==> config.mk <==
export PLATFORM = asap7
export DESIGN_NAME = piso_bit_serializer
export DESIGN_NICKNAME = d
export VERILOG_FILES = /design/src/rtl/piso_bit_serializer.sv
export SDC_FILE = /design/constraint.sdc
export NUM_CORES = 1
export LEC_CHECK = 0
export BUFFER_PORTS_ARGS = -buffer_cell BUFx2_ASAP7_75t_R
export CAP_MARGIN = 20
export CORE_ASPECT_RATIO = 1.75
export CORE_MARGIN = 3
export CORE_UTILIZATION = 59
export CORNER = TC
export CTS_CLUSTER_DIAMETER = 10
export CTS_CLUSTER_SIZE = 28
export DETAILED_ROUTE_END_ITERATION = 12
export PLACE_DENSITY_LB_ADDON = 0.3
export REMOVE_ABC_BUFFERS = 1
export SYNTH_ARGS = -nofsm -noshare
export SYNTH_HDL_FRONTEND = slang
export SYNTH_SLANG_ARGS = --single-unit
==> constraint.sdc <==
# times in ps, capacitances in fF
create_clock -name clk -period 310 [get_ports clk]
set_input_delay 62 -clock clk [delete_from_list [all_inputs] [get_ports clk]]
set_output_delay 62 -clock clk [all_outputs]
set_load 10 [all_outputs]
==> src/rtl/piso_bit_serializer.sv <==
// Parallel-in/serial-out serializer with a one-entry holding buffer and an
// optional idle gap after each frame; feeds the serial sequence detector.
module piso_bit_serializer #(
  parameter int WIDTH      = 8,
  parameter int MSB_FIRST  = 1,
  parameter int IDLE_BIT   = 0,
  parameter int GAP_CYCLES = 0
) (
  input  logic             clk,
  input  logic             rst,
  input  logic [WIDTH-1:0] load_data,
  input  logic             load_valid,
  output logic             load_ready,
  output logic             ser_out,
  output logic             ser_valid,
  output logic             frame_done
);

  localparam int            CW       = $clog2(WIDTH);
  localparam logic [CW-1:0] LAST_BIT = CW'(WIDTH - 1);
  localparam logic [7:0]    GAP_LAST = 8'((GAP_CYCLES > 0) ? GAP_CYCLES - 1 : 0);
  localparam logic          HAS_GAP  = (GAP_CYCLES > 0);
  localparam logic          IDLE_LVL = 1'(IDLE_BIT);

  typedef enum logic [1:0] {IDLE, SHIFT, GAP} state_t;

  state_t           state, state_nxt;
  logic [CW-1:0]    bit_cnt;
  logic [7:0]       gap_cnt;
  logic [WIDTH-1:0] shreg;
  logic [WIDTH-1:0] buf_data;
  logic             buf_full;

  logic             accept;
  logic             end_frame;
  logic             end_gap;
  logic             slot_free;
  logic             load_sr;
  logic             buf_fill;
  logic             buf_drain;
  logic [WIDTH-1:0] sr_word;
  logic [WIDTH-1:0] sr_ord;

  // Words are normalised so the next bit to transmit is always the MSB.
  function automatic logic [WIDTH-1:0] order_word(input logic [WIDTH-1:0] w);
    logic [WIDTH-1:0] r;
    if (MSB_FIRST != 0) begin
      r = w;
    end else begin
      for (int i = 0; i < WIDTH; i++) r[i] = w[WIDTH-1-i];
    end
    return r;
  endfunction

  assign load_ready = !buf_full;
  assign accept     = load_valid && !buf_full;
  assign end_frame  = (state == SHIFT) && (bit_cnt == LAST_BIT);
  assign end_gap    = (state == GAP) && (gap_cnt == GAP_LAST);
  // A slot is free when the shift register can take a word on this edge.
  assign slot_free  = (state == IDLE) || (end_frame && !HAS_GAP) || end_gap;
  assign sr_ord     = order_word(sr_word);

  always_ff @(posedge clk or negedge rst) begin
    if (!rst) state <= IDLE;
    else      state <= state_nxt;
  end

  always_comb begin
    state_nxt = state;
    load_sr   = 1'b0;
    buf_fill  = 1'b0;
    buf_drain = 1'b0;
    sr_word   = load_data;
    if (slot_free) begin
      if (buf_full) begin
        load_sr   = 1'b1;
        buf_drain = 1'b1;
        sr_word   = buf_data;
      end else if (accept) begin
        load_sr = 1'b1;
      end
    end else if (accept) begin
      buf_fill = 1'b1;
    end
    case (state)
      IDLE: begin
        if (load_sr) state_nxt = SHIFT;
      end
      SHIFT: begin
        if (end_frame) begin
          if (HAS_GAP)      state_nxt = GAP;
          else if (load_sr) state_nxt = SHIFT;
          else              state_nxt = IDLE;
        end
      end
      GAP: begin
        if (end_gap) state_nxt = load_sr ? SHIFT : IDLE;
      end
      default: state_nxt = IDLE;
    endcase
  end

  // Control and registered outputs: reset to the idle line condition.
  always_ff @(posedge clk or negedge rst) begin
    if (!rst) begin
      bit_cnt    <= '0;
      gap_cnt    <= '0;
      buf_full   <= 1'b0;
      ser_out    <= IDLE_LVL;
      ser_valid  <= 1'b0;
      frame_done <= 1'b0;
    end else begin
      if (load_sr || end_frame) bit_cnt <= '0;
      else if (state == SHIFT)  bit_cnt <= bit_cnt + 1'b1;

      if ((state == GAP) && !end_gap) gap_cnt <= gap_cnt + 8'd1;
      else                            gap_cnt <= 8'd0;

      if (buf_fill)       buf_full <= 1'b1;
      else if (buf_drain) buf_full <= 1'b0;

      ser_valid  <= (state_nxt == SHIFT);
      frame_done <= !load_sr && (state == SHIFT) && !end_frame &&
                    (bit_cnt == LAST_BIT - 1'b1);

      if (load_sr)                 ser_out <= sr_ord[WIDTH-1];
      else if (state_nxt == SHIFT) ser_out <= shreg[WIDTH-1];
      else                         ser_out <= IDLE_LVL;
    end
  end

  // Data registers carry no reset; they are only read once qualified.
  always_ff @(posedge clk) begin
    if (load_sr)             shreg <= sr_ord << 1;
    else if (state == SHIFT) shreg <= shreg << 1;
    if (buf_fill) buf_data <= load_data;
  end

endmodule

### Word-level counts from Yosys, hierarchy flattened

Index checks and enable logic that the tools add are counted.

* register bits after elaboration: 32
* latch bits: 0
* RAM bits: 0
* ROM bits: 0
* bits of input ports: 11
* output and inout bits: 4
* word-level logic and storage cells: 57
* memories: 0

* add/subtract/negate cells: 2
* $mul: 0
* div/mod/pow operators: 0
* order comparisons: 0
* equality and inequality tests: 5
* shift-type cells: 0
* mux-type cells: 22
* bitwise gates (word level): 0
* reduce and logical (&&, ||, !) cells: 19

Operators with widths (count)
* 8-bit 2-to-1 mux: 5
* 1-bit 2-to-1 mux: 11
* 8-bit by 1-bit adder with 8-bit output (second input constant): 1
* 8-bit zero test: 1
* 1-bit logical AND: 7
* 3-bit == test (second input constant): 2
* 2-bit 2-to-1 mux: 3
* 3-bit 2-to-1 mux: 2
* 2-bit case mux with 3 select lines: 1
* 2-bit nonzero test: 3
* 2-bit by 1-bit == test with 1-bit output (second input constant): 2
* 1-bit zero test: 4
* 3-bit by 1-bit adder with 3-bit output (second input constant): 1
* 1-bit logical OR: 3
* 2-bit == test (second input constant): 1
* 2-bit zero test: 1

### Depth between registers and ports, before layout

Gate-level depths: netlist (run 1).

* depth in word-level cells: 11
* gate-level depth with buffers: 6

### Worst setup path before layout (run 1)

Ideal clock, no wire load.

* path type: register to register
* start: reg buf_full
* end: reg shreg[2]
* setup time: 6.5 ps
* arrival: 278.3 ps
* setup slack: 25.2 ps
* cell stages (with the launch flop): 6
* buffers on the path: 2
* clock period less this slack: 284.8 ps
* cell sequence: DFFASRHQNx1 BUFx2 BUFx2 AO21x1 OA211x2 AO221x1

* longest elaborated chain between the ends: 6
* elaborated cells on any way between the ends: 9
* classes of those cells: mux (6); reduce/logical (3)

Ends and longest elaborated chain
* start, declared: RTL line 32 `logic buf_full;`
* start signal, assigned: RTL line 108 `buf_full <= 1'b0;`
* start signal, assigned: RTL line 119 `if (buf_fill) buf_full <= 1'b1;`
* start signal, assigned: RTL line 120 `else if (buf_drain) buf_full <= 1'b0;`
* 1-bit zero test: RTL line 56 `assign accept = load_valid && !buf_full;`
* 1-bit logical AND: RTL line 56
* 1-bit 2-to-1 mux: RTL line 79 `end else if (accept) begin`
* 1-bit 2-to-1 mux: RTL line 75 `if (buf_full) begin`
* 1-bit 2-to-1 mux: RTL line 74 `if (slot_free) begin`
* 8-bit 2-to-1 mux or 2-bit nonzero test (tied branches)
* end signal, assigned: RTL line 134 `if (load_sr) shreg <= sr_ord << 1;`
* end signal, assigned: RTL line 135 `else if (state == SHIFT) shreg <= shreg << 1;`
* end, declared: RTL line 30 `logic [WIDTH-1:0] shreg;`

Several ways; a longest one is shown, not always the timed one.
A chain may end at the register's enable or synchronous reset.

### Final worst setup path (run 1)

* start: reg ser_valid
* end: out ser_valid

RTL lines
* start, declared: RTL line 15 `output logic ser_valid,`
* start signal, assigned: RTL line 122 `ser_valid <= (state_nxt == SHIFT);`

No word-level cell between the ends.

==> run summary, run 1 <==
The horizontal die dimension came out at 10.8 um. Using the TritonRoute via totals, the vias-per-cell ratio works out to 6.05. The run finished with clean final reports. The aggregate global routing overflow came out at 0. Derived from the worst setup path, the maximum achievable clock frequency is 3390 MHz. The ratio of total power to cell area is 17200 mW/mm^2. The count of maximum capacitance violations came out at 0. In the global route stage, overall resource usage came out at 3.52%. The latest clock arrival within the worst-skew pair is 51 ps. The maximum clock insertion buffer count is 2. Entering global routing, the biggest net connects 23 pins. The actual slew at the worst max-slew pin is 95.8 ps.

The count of H-tree levels built during CTS is 2. The total of warnings raised by yosys is 1. The number of hold violations in the final report is 0. The endpoint identified for the worst register-to-register timing path is gap_cnt[7].

The average detailed-routed wire length per instance is 1.61 um. The count of unique library cells instantiated by Yosys came out at 30. The peak supply drop is 5.53 mV. The top cell type's share of synthesized area came out at 25.7%. The M4 wirelength from detailed routing is 38 um. The top fanout value on the critical path is 7. For this run, the leading register cell type out of synthesis is DFFASRHQNx1_ASAP7_75t_R. The class of the worst hold path is in -> async. The number of clock sinks came out at 31.

The number of port buffers is 14. The required time of the critical path came out at 248 ps. The arrival time reported for the critical path endpoint is 233 ps. The number of buffers created by CTS is 5. The length of the first detailed-routing pass in iterations is 4. The area growth from synthesis to layout is 15.9%. The share of async-settable or async-resettable flops after synthesis came out at 51.6%.

The share of the clock period used by the worst path came out at 95.2%. The final setup violation count came out at 0. Setup repair after global routing left no endpoint under its margin.

The clock-pin slew of the registers on the worst-case setup and hold paths is 32 ps. The die height is 14.4 um. The congestion estimate from routability-driven global placement came to 0.524.

In this run the remaining antenna-violating nets after routing total 0. The ratio of cells with drive above 1 in the final layout is 30.3%. After routing, the total negative slack on setup checks comes to 0 ps. The final number of max-transition violations came out at 0. The cell sitting at the root of the clock tree is a BUFx2_ASAP7_75t_R. The flop and latch count out of synthesis is 31.

The number of fillers in the final layout is 209. The clock tree from TritonCTS is built. The mean instance size in the synthesized netlist came out at 0.139 um^2. The detailed router finished its first iteration with 45 violations. The detailed placer's ending HPWL came out at 331 um. The DRC violation count after routing is 0. Summed over all instances, the cell type with the most area after synthesis is DFFASRHQNx1_ASAP7_75t_R. The minimum setup slack among reg-to-reg paths came out at 23 ps. The time the final worst path needs with I/O delays and setup came out at 295 ps. Synthesis handed over a netlist of 170 instances. The tightest slew margin relative to the limit came out at 70.1%.

The effective utilization at floorplan is 61.3%. In the post-synthesis netlist, the biggest area contributors are DFFASRHQNx1_ASAP7_75t_R (26%), DFFHQNx1_ASAP7_75t_R (19%), AND3x1_ASAP7_75t_R (5.2%). The I/O pin count came out at 15.

The area enclosed by the die boundary came out at 155 um^2. The area of the core came out at 38.5 um^2. The M2 routed wirelength after detailed routing is 139 um. By startpoint and endpoint, the worst setup path is classified as reg -> out. Leaving out fill and tap cells, the most frequent cell in the layout is INVx1_ASAP7_75t_R.

STA classifies the critical path startpoint as a register. The via count of the first global-routing pass is 1551. The netlist area before placement came out at 23.6 um^2.

Hold repair after CTS inserted 0 buffers. The M3 wire length is 225 um. The top cell types in the final layout, fill and taps aside, are INVx1_ASAP7_75t_R (23), BUFx2_ASAP7_75t_R (20), DFFASRHQNx1_ASAP7_75t_R (16), TIEHIx1_ASAP7_75t_R (16), DFFHQNx1_ASAP7_75t_R (15).

The worst-case clock skew came out at 5.66 ps. The worst register-to-register path has a depth of 4. The post-CTS setup buffer count is 0.

The first global-routing pass estimated 722 um of wire. The count of inserted antenna diode cells is 0. The count of standard-cell rows is 30.

The number of nets at the end of the flow came out at 211. The proportion of synthesized chip area in sequential cells came out at 44.3%. The startpoint identified for the worst register-to-register timing path is gap_cnt[2]. For this design the static power due to leakage is 0.0202 uW. The number of instances resized during post-cts repair is 1.

The via count of the routed design came out at 1579. The worst setup path is captured at an output port. The total power after layout came out at 471 uW. The wire length after detailed routing came out at 421 um.
## cell families (layout without fill, tap and decap cells)
family                    Yosys count  in the layout  share of synthesized area [%]
AOI/OAI and AO/OA                  44             44                           21.8
xor gates and xnor gates            3              3                           2.04
buffers and inverters              35             51                           8.47
DFF                                31             31                           44.3
other                               1             16                          0.186
and+or+nand+nor                    56             56                           23.3
## where the power goes
group          switching, uW  internal, uW  total (uW)
Sequential              29.5           164         194
Clock                   39.3          43.7        83.0
Combinational           96.0          98.0         194
Total                    165           306         471
## worst max path at each step
| stage | startpoint | end | slack, ps | depth (start not counted) |
|---|---|---|---|---|
| 6_report | ser_valid | ser_valid | 15 | 2 |
| 5_1_grt | ser_valid | ser_valid | 8 | 2 |
| 4_1_cts | ser_valid | ser_valid | 15 | 2 |
| 3_5_place_dp | gap_cnt[2] | gap_cnt[7] | 23 | 4 |
| 3_3_place_gp | gap_cnt[2] | gap_cnt[7] | 29 | 4 |
| 2_1_floorplan | buf_full | shreg[2] | -9 | 3 |
## final cells by class
class,count,area (um^2),area share (%)
repair buffers,19,1.46,5.34
well taps,60,1.75,6.40
clock buffers,8,0.816,2.99
multi-input cells,103,11.1,40.6
inverters,24,1.06,3.90
flip-flops and latches,31,10.4,38.2
tie cells,16,0.700,2.56
## per-stage QoR
| stage | util [%] | area (um^2) | hold WS, ps | setup WS (ps) | instances |
|---|---|---|---|---|---|
| finish | 71.0 | 27.3 | 10.6 | 14.9 | 261 |
| global route | 71.0 | 27.3 | 9.47 | 8.34 | 261 |
| CTS | 71.0 | 27.3 | 10.9 | 14.9 | 261 |
| detailed placement | 68.8 | 26.5 | 66.1 | 23.0 | 253 |
| global placement | 68.8 | 26.5 | 67.0 | 28.9 | 253 |
| floorplan | - | 23.3 | 40.8 | -9.50 | 174 |
## cells in the mapped netlist, types with 3 or more instances
| library cell | count |
|---|---|
| OA211x2_ASAP7_75t_R | 8 |
| BUFx3_ASAP7_75t_R | 5 |
| AND3x1_ASAP7_75t_R | 14 |
| NOR2x1_ASAP7_75t_R | 9 |
| AO21x1_ASAP7_75t_R | 10 |
| AO221x1_ASAP7_75t_R | 6 |
| DFFASRHQNx1_ASAP7_75t_R | 16 |
| DFFHQNx1_ASAP7_75t_R | 15 |
| BUFx2_ASAP7_75t_R | 5 |
| OR4x1_ASAP7_75t_R | 9 |
| OAI21x1_ASAP7_75t_R | 3 |
| NAND2x1_ASAP7_75t_R | 7 |
| OR3x1_ASAP7_75t_R | 4 |
| AND2x2_ASAP7_75t_R | 3 |
| OA21x2_ASAP7_75t_R | 12 |
| AND4x1_ASAP7_75t_R | 3 |
| INVx1_ASAP7_75t_R | 24 |
## flip-flops by register name, indices dropped and copies added (netlist names)
name / cells
buf_data: 8
gap_cnt: 8
shreg: 7
bit_cnt: 3
buf_full: 1
frame_done: 1
ser_out: 1
ser_valid: 1
state: 1
## metal layers
metal,share of wire [%],global-route usage [%],up-vias
M1,-,-,634
M2,33,6.43,875
M4,9.0,1.89,11
M5,4.0,1.41,0
M7,0,0,-
M6,0,0,0
M3,53,7.33,59
## worst max-delay path, stage by stage, from the launching register on
cell and delay, ps:
DFFASRHQNx1_ASAP7_75t_R 93, INVx2_ASAP7_75t_R 38, BUFx2_ASAP7_75t_R 47
(Power assumes the default switching activity.)
==> run 2: changes to the inputs <==
--- a/config.mk
+++ b/config.mk
@@ -5,6 +5,7 @@
 export SDC_FILE = /design/constraint.sdc
 export NUM_CORES = 1
 export LEC_CHECK = 0
+export ABC_AREA = 1
 export BUFFER_PORTS_ARGS = -buffer_cell BUFx2_ASAP7_75t_R
 export CAP_MARGIN = 20
 export CORE_ASPECT_RATIO = 1.75
==> run 2 against run 1 <==
  * Synthesized cell count up 7.6%
  * Critical path depth up 4
  * Worst setup slack better by 9.6 ps
  * Largest power group is now combinational logic
  * Final area up 4.7%
  * Critical endpoint is now bit_cnt[0]
  * Clock skew down 0.55 ps
  * Flip-flop and latch count unchanged
  * Sequential power up 5%
==> run summary, run 2 <==
The flow ran to the end, and the final reports show no timing, DRC or antenna violations. For this run, the detailed router's first-pass iteration total came to 2. The number of hold violations in the final report came to 0.

After the flow finishes, the layout carries non-filler instances totaling 280. The via count of the routed design is 1473. TritonCTS built the clock tree. The top fanout value on the critical path is 8. The tightest slew margin relative to the limit came out at 73.9%. The M2 track utilization from global routing came out at 4.40%.

The number of instances resized during post-cts repair is 0. Setup violations remaining at the end of the flow were counted as 0. The netlist area before placement came out at 24.6 um^2. The area of all placed cells without fillers is 28.6 um^2. Including well taps, the total number of placed cells is 272. The post-CTS setup buffer count came out at 0. The M2 routed wirelength after detailed routing came out at 104 um. Ranked by total cell area, the synthesized netlist is headed by DFFASRHQNx1_ASAP7_75t_R (25%), DFFHQNx1_ASAP7_75t_R (18%), NAND2x1_ASAP7_75t_R (10%). The detailed placer's ending HPWL came out at 328 um. The repair_antennas step left the layout with diodes totalling 0. The launch instance of the worst register-to-register path is ser_valid. The number of buffers created by CTS came out at 5. The effective utilization at floorplan came out at 63.3%. The commonest non-fill, non-tap cell in the layout is NAND2x1_ASAP7_75t_R. The M3 wire length is 230 um.

The number of clock sinks is 31. The first-iteration detailed-routing DRC count is 21. The worst-case hold slack is 11.2 ps. For this run, the top clock speed supported by timing is 3500 MHz.

Counting flops and latches in the post-synthesis netlist gives 31. In the final design database the tool counted 230 nets. The M3 usage in global routing is 7.62%. The leakage power is 0.0199 uW. The count of standard-cell rows came out at 30. The I/O pin count came out at 15. After detailed routing, the total wire length is 390 um. The global router's overall resource usage is 3.23%. The DRC violation count after routing is 0. The ratio of total power to cell area is 20300 mW/mm^2. The number of routed nets with antenna violations came out at 0. The via count of the first global-routing pass came out at 1555. The maximum clock insertion buffer count is 2. The critical path in this run is classified as reg -> reg.

The setup total negative slack is 0 ps. The aggregate global routing overflow came out at 0. Across the run, the number of max-cap violations was 0. The final number of max-transition violations came to 0. The top cell types in the final layout, fill and taps aside, are NAND2x1_ASAP7_75t_R (29), INVx1_ASAP7_75t_R (26), NOR2x1_ASAP7_75t_R (21), BUFx2_ASAP7_75t_R (19), AO21x1_ASAP7_75t_R (18). The ratio of cells with drive above 1 in the final layout came out at 20.9%.

The area growth from synthesis to layout is 16.2%. The floorplan step set the die width to 10.9 um. The area of the core came out at 38.9 um^2.

The clock root buffer is BUFx2_ASAP7_75t_R. The synthesized design spends more area on one cell type than any other, namely DFFASRHQNx1_ASAP7_75t_R. The area enclosed by the die boundary came out at 158 um^2. The H-tree was split into 2 levels.

The number of cell instances on the worst register-to-register path came out at 6. The count of unique library cells instantiated by Yosys came out at 28. The clock-pin slew of the registers on the worst-case setup and hold paths is 29 ps. The worst setup path is captured at a register. The pin count of the biggest net entering global routing came out at 17. The average vias per placed instance is 5.26.

The die height came out at 14.5 um. The proportion of synthesized chip area in sequential cells came out at 42.4%. The standard cell area after detailed placement came out at 27.8 um^2. The M4 wirelength from detailed routing is 34 um. Port buffering added 14 buffers.

The latest clock arrival within the worst-skew pair came out at 51 ps. The total of warnings raised by yosys is 1. The placer congestion estimate is 0.485. The worst register-to-register path has a setup slack of 25 ps. The M4 track demand over resource in global routing is 1.88%. The number of buffers inserted for hold repair after clock tree synthesis is 0. Setup repair after global routing left no endpoint under its margin.

The top flip-flop cell by instance count after synthesis is DFFASRHQNx1_ASAP7_75t_R. The mean instance size in the synthesized netlist came out at 0.135 um^2. The actual slew at the worst max-slew pin is 83.6 ps. The share of async-settable or async-resettable flops after synthesis came out at 51.6%.

The peak supply drop came out at 5.88 mV. The time the final worst path needs with I/O delays and setup is 285 ps. The global-route wire length before repair is 665 um. In the post-synthesis netlist, the cell with the most instances is NAND2x1_ASAP7_75t_R. The worst setup path is launched from a register. The top cell type's share of synthesized area is 24.6%.

In this run the critical register-to-register path is captured at bit_cnt[0]. The global routing stage identified its most utilized layer as M3. After technology mapping, the gate count stands at 183. The worst-case clock skew came out at 5.11 ps. In the final layout, the registers with the most flip-flops are buf_data: 8 flops, gap_cnt: 8 flops, shreg: 7 flops.

The arrival time reported for the critical path endpoint came out at 318 ps. The class of the worst hold path is in -> async. The share of the clock period used by the worst path is 92.1%. The required time of the critical path is 342 ps. The average detailed-routed wire length per instance is 1.39 um. After synthesis, the most frequently instantiated cells are NAND2x1_ASAP7_75t_R (29), INVx1_ASAP7_75t_R (26), NOR2x1_ASAP7_75t_R (21). Fill cells in the final layout number 211.
## run 2: cell type report
cell class | count | area (um^2) | area share, %
tie | 16 | 0.700 | 2.45
timing repair buffer | 18 | 1.37 | 4.79
tap | 60 | 1.75 | 6.11
clock buffer | 8 | 0.773 | 2.70
multi-input combinational | 117 | 12.2 | 42.5
inverter | 30 | 1.43 | 4.99
sequential | 31 | 10.4 | 36.5
## run 2: kinds of logic (layout without fill, tap and decap cells)
| kind of cell | Yosys count | count (layout) | share of synthesized area, % |
|---|---|---|---|
| AND/OR/NAND/NOR | 80 | 80 | 33.6 |
| AO/OA/AOI/OAI | 36 | 36 | 15.2 |
| buffers and inverters | 34 | 56 | 8.05 |
| XOR/XNOR | 1 | 1 | 0.651 |
| flip-flops | 31 | 31 | 42.4 |
| other | 1 | 16 | 0.178 |
## run 2: worst max path at each step
stage                   start          to  cells past startpoint
finish              ser_valid  bit_cnt[0]                      6
global route         state[1]  bit_cnt[0]                      6
CTS                 ser_valid  bit_cnt[0]                      6
detailed placement  ser_valid  bit_cnt[0]                      6
global placement    ser_valid  bit_cnt[0]                      6
floorplan            buf_full  bit_cnt[1]                      5
## run 2: where the power goes
part           internal [uW]  total, uW  switching, uW
clock                   41.1       79.8           38.8
sequential               171        204           32.9
combinational            115        297            182
total                    327        580            253
## run 2: critical path, cell delays in order, from the launching register on
cell	delay, ps
DFFASRHQNx1_ASAP7_75t_R	89
AND2x2_ASAP7_75t_R	37
AOI21x1_ASAP7_75t_R	21
OAI21x1_ASAP7_75t_R	30
AOI21x1_ASAP7_75t_R	49
NOR2x1_ASAP7_75t_R	24
AOI21x1_ASAP7_75t_R	16
## run 2: layer usage
metal  share of wire, %  vias up
M7                    0        -
M4                  8.7       17
M5                  5.4        0
M6                    0        0
M1                    -      626
M2                   27      780
M3                   59       50
## run 2: stage by stage
stage | util (%) | worst slack (ps) | power (uW)
5_1_grt | 73.5 | 15.5 | 604
3_3_place_gp | 71.5 | 31.9 | 500
6_report | 73.5 | 24.5 | 580
2_1_floorplan | - | -18.4 | 461
3_5_place_dp | 71.5 | 22.4 | 507
4_1_cts | 73.5 | 23.1 | 585
